`config.mk`:
```
export PLATFORM = ihp-sg13g2
export DESIGN_NAME = tick_hhmm_counter
export DESIGN_NICKNAME = d
export VERILOG_FILES = /design/src/rtl/tick_hhmm_counter.sv
export SDC_FILE = /design/constraint.sdc
export NUM_CORES = 1
export LEC_CHECK = 0
export BUFFER_PORTS_ARGS = -buffer_cell sg13g2_buf_2
export CAP_MARGIN = 0
export CORE_UTILIZATION = 50
export CTS_CLUSTER_DIAMETER = 40
export DETAILED_ROUTE_END_ITERATION = 10
export GPL_TIMING_DRIVEN = 1
export PLACE_DENSITY_LB_ADDON = 0.3
export SYNTH_ARGS = -nofsm -noshare
export SYNTH_HDL_FRONTEND = slang
export SYNTH_SLANG_ARGS = --single-unit
```
`constraint.sdc`:
```
create_clock -name clk -period 1.15 [get_ports clk]
set_input_delay 0.0575 -clock clk [delete_from_list [all_inputs] [get_ports clk]]
set_output_delay 0.0575 -clock clk [all_outputs]
set_load 0.05 [all_outputs]
```
`src/rtl/tick_hhmm_counter.sv`:
```
// rtl/tick_hhmm_counter.sv - BCD HH:MM time-of-day counter with button set modes, auto-repeat and blink
// Build option: define HOUR12_EN for a 01..12 hour field with a PM flag; otherwise 00..23 and pm=0.
module tick_hhmm_counter #(
  parameter logic [7:0] HH_INIT    = 8'h00,
  parameter logic [7:0] MM_INIT    = 8'h00,
  parameter int         AUTOREP_MS = 250,
  parameter int         BLINK_MS   = 500
) (
  input  logic       clk,
  input  logic       rst,
  input  logic       ce1min,
  input  logic       ce1ms,
  input  logic       btn_mode,
  input  logic       btn_inc,
  output logic [7:0] hh_bcd,
  output logic [7:0] mm_bcd,
  output logic       set_hh,
  output logic       set_mm,
  output logic       blink,
  output logic       co_day,
  output logic       pm
);

  // Counters only need to reach (N-1); reaching it on a ce1ms pulse is the event.
  localparam int REP_W = (AUTOREP_MS > 1) ? $clog2(AUTOREP_MS) : 1;
  localparam int BLK_W = (BLINK_MS > 1) ? $clog2(BLINK_MS) : 1;
  localparam logic [REP_W-1:0] REP_LAST = REP_W'(AUTOREP_MS - 1);
  localparam logic [BLK_W-1:0] BLK_LAST = BLK_W'(BLINK_MS - 1);

  // True when v is two valid BCD digits and not above max_v.
  function automatic logic bcd_legal(input logic [7:0] v, input logic [7:0] max_v);
    return (v[7:4] <= 4'd9) && (v[3:0] <= 4'd9) && (v <= max_v);
  endfunction

  // BCD increment wrapping max_v -> wrap_v; an illegal value also recovers to wrap_v.
  function automatic logic [7:0] bcd_step(input logic [7:0] v,
                                          input logic [7:0] max_v,
                                          input logic [7:0] wrap_v);
    logic [7:0] r;
    if (!bcd_legal(v, max_v) || (v == max_v)) begin
      r = wrap_v;
    end else if (v[3:0] == 4'd9) begin
      r = {v[7:4] + 4'd1, 4'h0};
    end else begin
      r = {v[7:4], v[3:0] + 4'd1};
    end
    return r;
  endfunction

`ifdef HOUR12_EN
  localparam logic [7:0] HH_MAX  = 8'h12;
  localparam logic [7:0] HH_WRAP = 8'h01;
  localparam logic [7:0] HH_RST  = 8'h12;
`else
  localparam logic [7:0] HH_MAX  = 8'h23;
  localparam logic [7:0] HH_WRAP = 8'h00;
  localparam logic [7:0] HH_RST  = bcd_legal(HH_INIT, 8'h23) ? HH_INIT : 8'h00;
`endif
  localparam logic [7:0] MM_RST = bcd_legal(MM_INIT, 8'h59) ? MM_INIT : 8'h00;

  typedef enum logic [1:0] {
    RUN    = 2'd0,
    SET_HH = 2'd1,
    SET_MM = 2'd2
  } state_t;

  state_t state;
  state_t state_d;

  logic             mode_q;
  logic             inc_q;
  logic             armed_q;
  logic             mode_edge;
  logic             inc_edge;
  logic             in_set;
  logic [REP_W-1:0] rep_cnt;
  logic [BLK_W-1:0] blk_cnt;
  logic             rep_step;
  logic             inc_step;
  logic             minute_tick;
  logic             mm_rollover;
  logic             hh_step;
  logic             mm_step;
  logic             hour_advance;
  logic             last_hour;
  logic [7:0]       hh_next;
  logic [7:0]       mm_next;

  // Previous button levels; the first clock after reset only samples, so a held button is not an edge.
  always_ff @(posedge clk or posedge rst) begin
    if (rst) begin
      mode_q  <= 1'b0;
      inc_q   <= 1'b0;
      armed_q <= 1'b0;
    end else begin
      mode_q  <= btn_mode;
      inc_q   <= btn_inc;
      armed_q <= 1'b1;
    end
  end

  assign mode_edge = armed_q & btn_mode & ~mode_q;
  assign inc_edge  = armed_q & btn_inc & ~inc_q;
  assign in_set    = (state != RUN);

  // Mode button cycles RUN -> SET_HH -> SET_MM -> RUN.
  always_comb begin
    state_d = state;
    if (mode_edge) begin
      case (state)
        RUN:     state_d = SET_HH;
        SET_HH:  state_d = SET_MM;
        default: state_d = RUN;
      endcase
    end
  end

  // State register with the set-mode flags decoded from the next state.
  always_ff @(posedge clk or posedge rst) begin
    if (rst) begin
      state  <= RUN;
      set_hh <= 1'b0;
      set_mm <= 1'b0;
    end else begin
      state  <= state_d;
      set_hh <= (state_d == SET_HH);
      set_mm <= (state_d == SET_MM);
    end
  end

  // A repeat fires on the ce1ms pulse that completes AUTOREP_MS held pulses.
  assign rep_step = in_set & ~mode_edge & btn_inc & ce1ms & (rep_cnt == REP_LAST);

  // Auto-repeat counter: runs only while inc is held in a set mode and the mode is not changing.
  always_ff @(posedge clk or posedge rst) begin
    if (rst) begin
      rep_cnt <= '0;
    end else if (mode_edge || !in_set || !btn_inc) begin
      rep_cnt <= '0;
    end else if (ce1ms) begin
      rep_cnt <= rep_step ? '0 : rep_cnt + REP_W'(1);
    end
  end

  // Blink phase: toggles every BLINK_MS ce1ms pulses in set modes, restarts dark on every mode change.
  always_ff @(posedge clk or posedge rst) begin
    if (rst) begin
      blk_cnt <= '0;
      blink   <= 1'b0;
    end else if (mode_edge || !in_set) begin
      blk_cnt <= '0;
      blink   <= 1'b0;
    end else if (ce1ms) begin
      if (blk_cnt == BLK_LAST) begin
        blk_cnt <= '0;
        blink   <= ~blink;
      end else begin
        blk_cnt <= blk_cnt + BLK_W'(1);
      end
    end
  end

  // An edge and a repeat in the same cycle merge into one step; a mode edge swallows the step.
  assign inc_step     = in_set & ~mode_edge & (inc_edge | rep_step);
  assign hh_step      = inc_step & (state == SET_HH);
  assign mm_step      = inc_step & (state == SET_MM);
  assign minute_tick  = ce1min & (state == RUN);
  assign mm_rollover  = (mm_bcd == 8'h59);
  assign hour_advance = (minute_tick & mm_rollover) | hh_step;
  assign hh_next      = bcd_step(hh_bcd, HH_MAX, HH_WRAP);
  assign mm_next      = bcd_step(mm_bcd, 8'h59, 8'h00);

`ifdef HOUR12_EN
  assign last_hour = (hh_bcd == 8'h11) & pm;

  // PM flips when the hour passes 11 -> 12, whether by the clock or the set button.
  always_ff @(posedge clk or posedge rst) begin
    if (rst) begin
      pm <= 1'b0;
    end else if (hour_advance && (hh_bcd == 8'h11)) begin
      pm <= ~pm;
    end
  end
`else
  assign last_hour = (hh_bcd == 8'h23);
  assign pm        = 1'b0;
`endif

  // Time registers: minute ticks carry into hours in RUN; set-mode steps wrap within their field.
  always_ff @(posedge clk or posedge rst) begin
    if (rst) begin
      hh_bcd <= HH_RST;
      mm_bcd <= MM_RST;
      co_day <= 1'b0;
    end else begin
      co_day <= 1'b0;
      if (minute_tick) begin
        mm_bcd <= mm_next;
        if (mm_rollover) begin
          hh_bcd <= hh_next;
          co_day <= last_hour;
        end
      end else if (hh_step) begin
        hh_bcd <= hh_next;
      end else if (mm_step) begin
        mm_bcd <= mm_next;
      end
    end
  end

endmodule

```
==> flow_metrics.tcl, run 1 <==
set metrics [dict create \
    status "finished with violations" \
    failed_checks "setup timing" \
    period_share_pct 107 \
    synth.yosys.seq_area_share_pct 50.0 \
    yosys-top-cells-area "dfrbpq_1, xor2_1, nor2_1, o21ai_1, nand2_1" \
    hold_viol_final 0 \
    area_growth_pct 19.7 \
    hold_class "primary input to flop" \
    insertion_delay_ns 0.23 \
    drc 0 \
    first_iter_violations 43 \
    syn_inst 227 \
    instances_no_fill 308 \
    p_per_area_mw_per_mm2 972 \
    cts.sinks 39 \
    ys.warnings.count 1 \
    dr_wl_metal3_um 2720 \
    dpl_worst_slack_ns -0.0478 \
    antenna_found_initial 0 \
    cellLeakagePower_nw 189 \
    routed-wl-metal4_um 55 \
    grt_max_degree 9 \
    dpl_cell_area_mm2 0.00420 \
    synth_area_mm2 0.00382 \
    fin_worst_skew_ns 0.00760 \
    fin_area_mm2 0.00457 \
    multi_input_area_mm2 0.00171 \
    worstSetupStartpointType "flop" \
    row_count 22 \
    root_buffer "buf_4" \
    grt_pass1_vias 1789 \
    final_cell_mix "buf_1, dfrbpq_1, buf_2" \
    dp_hpwl_um 4610 \
    r2r_slack_ns -0.08 \
    die_area_mm2 0.0150 \
    cts_max_path_buffers 2 \
    fin_ws_ns -0.0789 \
    die_w_um 122 \
    routed_wl_um 6250 \
    cp.required_ns 1.27 \
    grt_util_metal3_pct 9.79 \
    diodes 0 \
    layout-drive-gt1-share_pct 17.9 \
    via_per_inst 5.72 \
    place_congestion 0.472 \
    avgRoutedWirePerCell_um 20.3 \
    layout.cells.most_common "buf_1" \
    fillerInstances 376 \
    tap_cells 0 \
    track_usage_pct 6.13 \
    max-cap-violations 0 \
    use_metal4_pct 0 \
    fin_util_pct 63.3 \
    r2r_start "rep_cnt[5]$_DFFE_PP0P_" \
    max_freq_ghz 0.814 \
    grt-ovfl-total 0 \
    grt_pass1_wl_um 10100 \
    drv_slew 0 \
    final_nets 309 \
    vdd_drop_max_uv 5130 \
    ff_latch_area_mm2 0.00192 \
    ctsHtreeMaxLevel 3 \
    tightest_slew_ns 0.237 \
    setup_viol 9 \
    period_minus_slack_ns 1.23 \
    fp.coreArea_mm2 0.00722 \
    globalRoutemetal2Util_pct 15.4 \
    endpoint "hh_bcd[4]$_DFFE_PP0P_" \
    endpoint_kind "flop" \
    wl_metal2_um 3450 \
    drv_fanout 0 \
    pin_count 27 \
    path_clk_slew_ns 0.04 \
    grt-busiest-layer "Metal2" \
    synth.top_cell.area_share_pct 50.0 \
    relSlewSlack_pct 90.6 \
    place_inst 279 \
    synth_top_area_cell "dfrbpq_1" \
    critPathLaunch "rep_cnt[5]$_DFFE_PP0P_" \
    rsz0062_at_grt "true" \
    synth_seq_cells 39 \
    first_pass_iters 4 \
    io_buffers 22 \
    cts_tree "done" \
    r2r_cells 7 \
    synth_cell_types 32 \
    die_h_um 122 \
    crit_fanout 3 \
    num_vias 1761 \
    initial_core_util_pct 52.8 \
    ant_nets 0 \
    arrival_ns 1.34 \
    synth.avg_cell_area_um2 16.8 \
    cts_buffers 9 \
    critPathKind "flop to flop" \
    r2r-end "hh_bcd[4]$_DFFE_PP0P_" \
]
-- synthesized netlist by cell type --
cell and number:
nand2_1 16, nand3b_1 4, buf_8 3, o21ai_1 19
nor3_1 8, or4_1 3, a221oi_1 2, dfrbpq_1 39
and3_1 1, or2_1 4, or2_2 1, nand4_1 7
a21o_1 6, nor2_1 25, tiehi 1, and2_1 11
a22oi_1 3, a21oi_1 4, mux2_1 3, tielo 1
nor2b_1 5, and4_2 1, xnor2_1 2, nor4_1 1
nand2b_1 8, buf_1 4, nand3_1 11, inv_1 10
nor4_2 2, and4_1 3, buf_4 3, xor2_1 16
-- registers in the layout, indices dropped and copies added, names as in the netlist --
name / flops
armed_q: 1
blink: 1
blk_cnt: 9
co_day: 1
hh_bcd: 6
inc_q: 1
mm_bcd: 7
mode_q: 1
rep_cnt: 8
set_hh: 1
set_mm: 1
state: 2
-- kinds of logic (layout without fill, tap and decap cells) --
family	after synthesis	count (layout)	synth area share [%]
flops	39	39	50.0
xor+xnor	18	18	6.84
mux	3	3	1.43
buf+inv	20	98	5.18
other cells	2	5	0.380
simple gates	111	111	27.0
compound gates	34	34	9.08
-- power breakdown --
group	internal, mW	total [mW]	switching, mW
registers	2.18	2.33	0.148
logic	0.554	1.45	0.897
clock network	0.348	0.662	0.314
-- repair_timing --
| action | 4_1_cts | 5_1_grt |
|---|---|---|
| resized for setup | 3 | 9 |
| pin swaps | 7 | 8 |
| hold buffers | 2 | 0 |
| endpoints found under the setup margin | 13 | 14 |
| endpoints found under the hold margin | 2 | 0 |
| setup buffers | 7 | 5 |
-- layout make-up --
class                      instances  area share, %
multi-input combinational        166           37.4
clock buffer                      15           3.81
tie                                5          0.794
inverter                          10           1.19
timing repair buffer              72           14.7
sequential                        39           42.0
clock inverter                     1          0.119
-- routing by layer --
layer	up-vias	part of all wire, %
Metal4	2	0.88
Metal1	961	-
Metal2	786	55
Metal5	-	0.45
Metal3	12	43
-- through the flow --
| step | setup TNS, ns | hold slack [ns] | power [mW] |
|---|---|---|---|
| 4_1_cts | -0.236 | 0.110 | 4.40 |
| 5_1_grt | -1.39 | 0.124 | 4.66 |
| 3_3_place_gp | -0.0633 | 0.159 | 3.70 |
| 6_report | -0.442 | 0.121 | 4.44 |
| 2_1_floorplan | -0.0447 | 0.0897 | 3.35 |
| 3_5_place_dp | -0.333 | 0.163 | 3.71 |
-- critical path, stage by stage (launching register included) --
cell and delay [ns]:
dfrbpq_1 0.19, nand4_1 0.16, buf_1 0.11, nor4_2 0.13, a221oi_1 0.13, buf_1 0.09
or4_1 0.19, a21o_1 0.11
-- worst min path at each step --
stage | startpoint | end | cells past startpoint
after floorplan | btn_inc | inc_q$_DFF_PP0_ | 0
after global placement | btn_mode | mode_q$_DFF_PP0_ | 1
after detailed placement | btn_mode | mode_q$_DFF_PP0_ | 1
after CTS | ce1ms | blk_cnt[3]$_DFFE_PP0P_ | 4
after global routing | ce1ms | blk_cnt[3]$_DFFE_PP0P_ | 4
final | ce1ms | blk_cnt[3]$_DFFE_PP0P_ | 4
Note: power is estimated with default switching activity, not from simulation.
==> run 2, diff against run 1 <==
- CELL_PAD_IN_SITES_DETAIL_PLACEMENT: default -> 0
- CELL_PAD_IN_SITES_GLOBAL_PLACEMENT: default -> 1
- CORE_UTILIZATION: 50 -> 35
==> run 2 against run 1 <==
The flow still finishes with violations (setup timing). Clock power hardly changed. Clock skew shrank 0.0010 ns. Die area up 30%. Combinational power is essentially flat. Sequential power is essentially flat. First-iteration DRC count increased by 53%. Core utilization down 21 points. Sequential share of layout area up 0.44 points. Largest power group unchanged.
==> flow_metrics.tcl, run 2 (same netlist as run 1, synthesis figures left out) <==
set metrics [dict create \
    period_minus_slack_ns 1.20 \
    relSlewSlack_pct 91.0 \
    fp.coreArea_mm2 0.0106 \
    cts_buffers 9 \
    tightest_slew_ns 0.227 \
    antenna_found_initial 0 \
    arrival_ns 1.32 \
    insertion_delay_ns 0.23 \
    ff_latch_area_mm2 0.00192 \
    max_freq_ghz 0.835 \
    vdd_drop_max_uv 5140 \
    final_nets 310 \
    die_w_um 139 \
    via_per_inst 5.55 \
    cp.required_ns 1.27 \
    layout.cells.most_common "buf_1" \
    status "finished with violations" \
    r2r_cells 7 \
    r2r_slack_ns -0.05 \
    ant_nets 0 \
    max-cap-violations 0 \
    cellLeakagePower_nw 394 \
    r2r-end "mm_bcd[5]$_DFFE_PP0P_" \
    avgRoutedWirePerCell_um 20.8 \
    row_count 27 \
    rsz0062_at_grt "true" \
    area_growth_pct 18.5 \
    layout-drive-gt1-share_pct 17.8 \
    crit_chain "nand4_1 > buf_2 > or4_1 > a22oi_1 > buf_4 > mux2_1 > a21o_1" \
    period_share_pct 104 \
    fillerInstances 684 \
    grt-ovfl-total 0 \
    worstSetupStartpointType "flop" \
    pin_count 27 \
    initial_core_util_pct 35.9 \
    failed_checks "setup timing" \
    routed_wl_um 6410 \
    regMostFlops "blk_cnt" \
    die_area_mm2 0.0194 \
    fin_area_mm2 0.00452 \
    fin_util_pct 42.5 \
    r2r_start "rep_cnt[6]$_DFFE_PP0P_" \
    hold_class "primary input to async pin" \
    track_usage_pct 4.70 \
    diodes 0 \
    fin_tns_setup_ns -0.272 \
    first_iter_violations 66 \
    largest_reg_flops 9 \
    ctsHtreeMaxLevel 3 \
    cts_tree "done" \
    crit_fanout 6 \
    io_buffers 22 \
    slowest_stage "dfrbpq_1" \
    endpoint_kind "flop" \
    dpl_cell_area_mm2 0.00422 \
    critPathKind "flop to flop" \
    path_clk_slew_ns 0.04 \
    place_congestion 0.455 \
    cts.sinks 39 \
    dp_hpwl_um 4850 \
    grt_pass1_wl_um 10300 \
    grt_max_degree 9 \
    grt_pass1_vias 1695 \
    drv_slew 0 \
    top_regs "blk_cnt (9), rep_cnt (8), mm_bcd (7)" \
    tap_cells 0 \
    multi_input_area_mm2 0.00170 \
    num_vias 1715 \
    drc 0 \
    fin_worst_skew_ns 0.00661 \
    root_buffer "buf_4" \
    p_per_area_mw_per_mm2 976 \
    die_h_um 139 \
    cts_max_path_buffers 2 \
    drv_fanout 0 \
    fin_ws_ns -0.0481 \
    setup_viol 12 \
    slowest_delay_ns 0.19 \
    first_pass_iters 4 \
    final_cell_mix "buf_1, dfrbpq_1, buf_2" \
    hold_viol_final 0 \
]
-- run 2: cell count changes in the layout (fill, tap and decap cells not counted), sizes merged --
cell	before	now
buf	85	86
-- run 2: final cells by class --
type | count | area share [%]
inverter | 10 | 1.20
tie | 5 | 0.802
clock buffer | 15 | 3.85
timing repair buffer | 73 | 14.0
clock inverter | 1 | 0.120
sequential | 39 | 42.5
multi-input combinational | 166 | 37.5
-- run 2: worst max-delay path by stage --
stage	start	endpoint	cells past startpoint
final	rep_cnt[6]$_DFFE_PP0P_	mm_bcd[5]$_DFFE_PP0P_	7
after CTS	rep_cnt[5]$_DFFE_PP0P_	mm_bcd[5]$_DFFE_PP0P_	6
after global routing	rep_cnt[6]$_DFFE_PP0P_	mm_bcd[2]$_DFFE_PP0P_	8
after floorplan	rep_cnt[3]$_DFFE_PP0P_	mm_bcd[5]$_DFFE_PP0P_	6
after detailed placement	rep_cnt[6]$_DFFE_PP0P_	mm_bcd[5]$_DFFE_PP0P_	6
after global placement	rep_cnt[6]$_DFFE_PP0P_	hh_bcd[1]$_DFFE_PP0P_	6
-- run 2: routing by layer --
metal   routed length, µm  track usage (%)  part of all wire (%)
Metal3               2820             7.24                    44
Metal2               3550             12.1                    55
Metal4                 46                0                  0.72
Metal5                  0                0                     0
-- run 2: worst max-delay path, delay by kind of cell (launching register included) --
kind	cells	cell delay, ns
and+or+nand+nor	2	0.29
buffers and inverters	2	0.26
AOI/OAI and AO/OA	2	0.20
DFF	1	0.19
muxes	1	0.16
-- run 2: repair_timing --
action / in CTS / in global routing
setup buffers: 4 / 5
endpoints found under the hold margin: 2 / 0
pin swaps: 7 / 4
setup endpoints to repair: 15 / 19
resized for setup: 0 / 6
hold buffers: 2 / 0
-- run 2: through the flow --
step	setup WS (ns)	std cells	total power, mW	hold slack, ns
floorplan	-0.0325	230	3.35	0.0897
global placement	-0.0371	283	3.75	0.161
detailed placement	-0.0585	283	3.75	0.159
CTS	-0.0574	305	4.43	0.108
global route	-0.145	309	4.67	0.111
finish	-0.0481	309	4.42	0.123
-- run 2: where the power goes --
| group | switching [mW] | internal (mW) | total, mW |
|---|---|---|---|
| clock | 0.316 | 0.348 | 0.663 |
| sequential | 0.150 | 2.18 | 2.33 |
| combinational | 0.889 | 0.534 | 1.42 |
| total | 1.35 | 3.06 | 4.42 |
==> run 3, diff against run 2 <==
- BUFFER_PORTS_ARGS: -buffer_cell sg13g2_buf_2 -> -buffer_cell sg13g2_buf_4
==> run 3 against run 2 <==
The run still ends with setup timing unresolved. Highest routed layer unchanged. Critical path type unchanged. Hold slack lost 0.083 ns. Largest power group unchanged. Non-clock buffer count stayed put. Sequential cell count did not move. Global-route usage up 0.26 points. Critical endpoint is now hh_bcd[2]$_DFFE_PP0P_.
==> flow_metrics.tcl, run 3 (same netlist as run 1, synthesis figures left out) <==
set metrics [dict create \
    io_buffers 22 \
    cts_buffers 9 \
    largest_reg_flops 9 \
    hold_class "primary input to flop" \
    max_freq_ghz 0.854 \
    crit_fanout 5 \
    die_h_um 139 \
    slowest_delay_ns 0.19 \
    period_share_pct 102 \
    cts_max_path_buffers 2 \
    ant_nets 0 \
    p_per_area_mw_per_mm2 973 \
    grt-ovfl-total 0 \
    hold_viol_final 0 \
    path_clk_slew_ns 0.04 \
    drc 0 \
    track_usage_pct 4.96 \
    area_growth_pct 22.7 \
    drv_slew 0 \
    worstSetupStartpointType "flop" \
    first_iter_violations 70 \
    via_per_inst 5.64 \
    initial_core_util_pct 35.9 \
    top_regs "blk_cnt (9), rep_cnt (8), mm_bcd (7)" \
    grt_pass1_wl_um 10800 \
    routed_wl_um 6620 \
    num_vias 1742 \
    antenna_found_initial 0 \
    first_pass_iters 4 \
    fin_worst_skew_ns 0.00638 \
    insertion_delay_ns 0.23 \
    layout.cells.most_common "buf_1" \
    root_buffer "buf_4" \
    regMostFlops "blk_cnt" \
    failed_checks "setup timing" \
    fp.coreArea_mm2 0.0106 \
    row_count 27 \
    pin_count 27 \
    setup_viol 4 \
    status "finished with violations" \
    dpl_worst_slack_ns -0.0519 \
    die_w_um 139 \
    arrival_ns 1.27 \
    report.power.total_mw 4.55 \
    die_area_mm2 0.0194 \
    diodes 0 \
    final_cell_mix "buf_1, dfrbpq_1, buf_4" \
    place_congestion 0.455 \
    cellLeakagePower_nw 393 \
    tap_cells 0 \
    slowest_stage "dfrbpq_1" \
    dp_hpwl_um 4920 \
    critPathKind "flop to flop" \
    drv_fanout 0 \
    fillerInstances 659 \
    rsz0062_at_grt "true" \
    tightest_slew_ns 0.245 \
    final_nets 310 \
    crit_chain "nand4_1 > buf_1 > nor4_2 > a221oi_1 > buf_4 > or2_2 > o21ai_1" \
    period_minus_slack_ns 1.17 \
    cts_tree "done" \
    cp.required_ns 1.25 \
    avgRoutedWirePerCell_um 21.4 \
    vdd_drop_max_uv 7690 \
    fin_ws_ns -0.0215 \
    grt_pass1_vias 1822 \
    cts.sinks 39 \
    ctsHtreeMaxLevel 3 \
    grt_max_degree 9 \
    fin_util_pct 44.1 \
    max-cap-violations 0 \
    layout-drive-gt1-share_pct 17.2 \
    relSlewSlack_pct 90.2 \
    endpoint_kind "flop" \
]
## run 3: through the flow
step           hold slack, ns  instances  TNS, ns  area, µm²
2_1_floorplan          0.0897        230  -0.0447       3850
3_3_place_gp            0.158        280   -0.212       4320
3_5_place_dp            0.159        280   -0.453       4320
4_1_cts                0.0297        304   -0.186       4580
5_1_grt                0.0361        309    -1.51       4680
6_report               0.0402        309  -0.0524       4680
## run 3: worst paths after layout
kind,from,endpoint,slack [ns],depth (start not counted)
min in group asynchronous,rst,mode_q$_DFF_PP0_,0.16,2
max in group asynchronous,rst,blk_cnt[0]$_DFFE_PP0P_,0.68,3
worst max-delay path,rep_cnt[6]$_DFFE_PP0P_,hh_bcd[2]$_DFFE_PP0P_,-0.02,7
worst min-delay path,ce1ms,rep_cnt[0]$_DFFE_PP0P_,0.04,3
worst max register to register,rep_cnt[6]$_DFFE_PP0P_,hh_bcd[2]$_DFFE_PP0P_,-0.02,7
worst min register to register,blk_cnt[8]$_DFFE_PP0P_,blk_cnt[8]$_DFFE_PP0P_,0.34,2
## run 3: worst max-delay path: cells and delay by family, from the launching register on
family	cells	cell delay [ns]
and+or+nand+nor	3	0.41
AOI/OAI and AO/OA	2	0.21
DFF	1	0.19
buffers and inverters	2	0.23
## run 3: where the power goes
| group | switching [mW] | internal, mW | total [mW] |
|---|---|---|---|
| Combinational | 0.904 | 0.645 | 1.55 |
| Clock | 0.322 | 0.348 | 0.670 |
| Sequential | 0.155 | 2.18 | 2.34 |
## run 3: layout make-up
type / count / area (µm²) / area share (%)
clock buffer: 15 / 174 / 3.72
clock inverter: 1 / 5.44 / 0.116
sequential: 39 / 1920 / 41.1
inverter: 10 / 54.4 / 1.16
timing repair buffer: 73 / 789 / 16.9
multi-input combinational: 166 / 1700 / 36.3
tie: 5 / 36.3 / 0.775
## run 3: repair_timing
| item | in CTS | in global routing |
|---|---|---|
| setup buffers | 6 | 6 |
| setup endpoints to repair | 12 | 20 |
| gates resized for setup | 1 | 10 |
| hold buffers | 2 | 0 |
| endpoints found under the hold margin | 2 | 0 |
| pin swaps | 10 | 13 |
## run 3: metal layers
layer / vias up / track usage, % / routed length (µm)
Metal1: 959 / - / -
Metal2: 760 / 12.6 / 3580
Metal3: 23 / 7.78 / 2910
Metal4: 0 / 0.0719 / 125
Metal5: - / 0 / 0
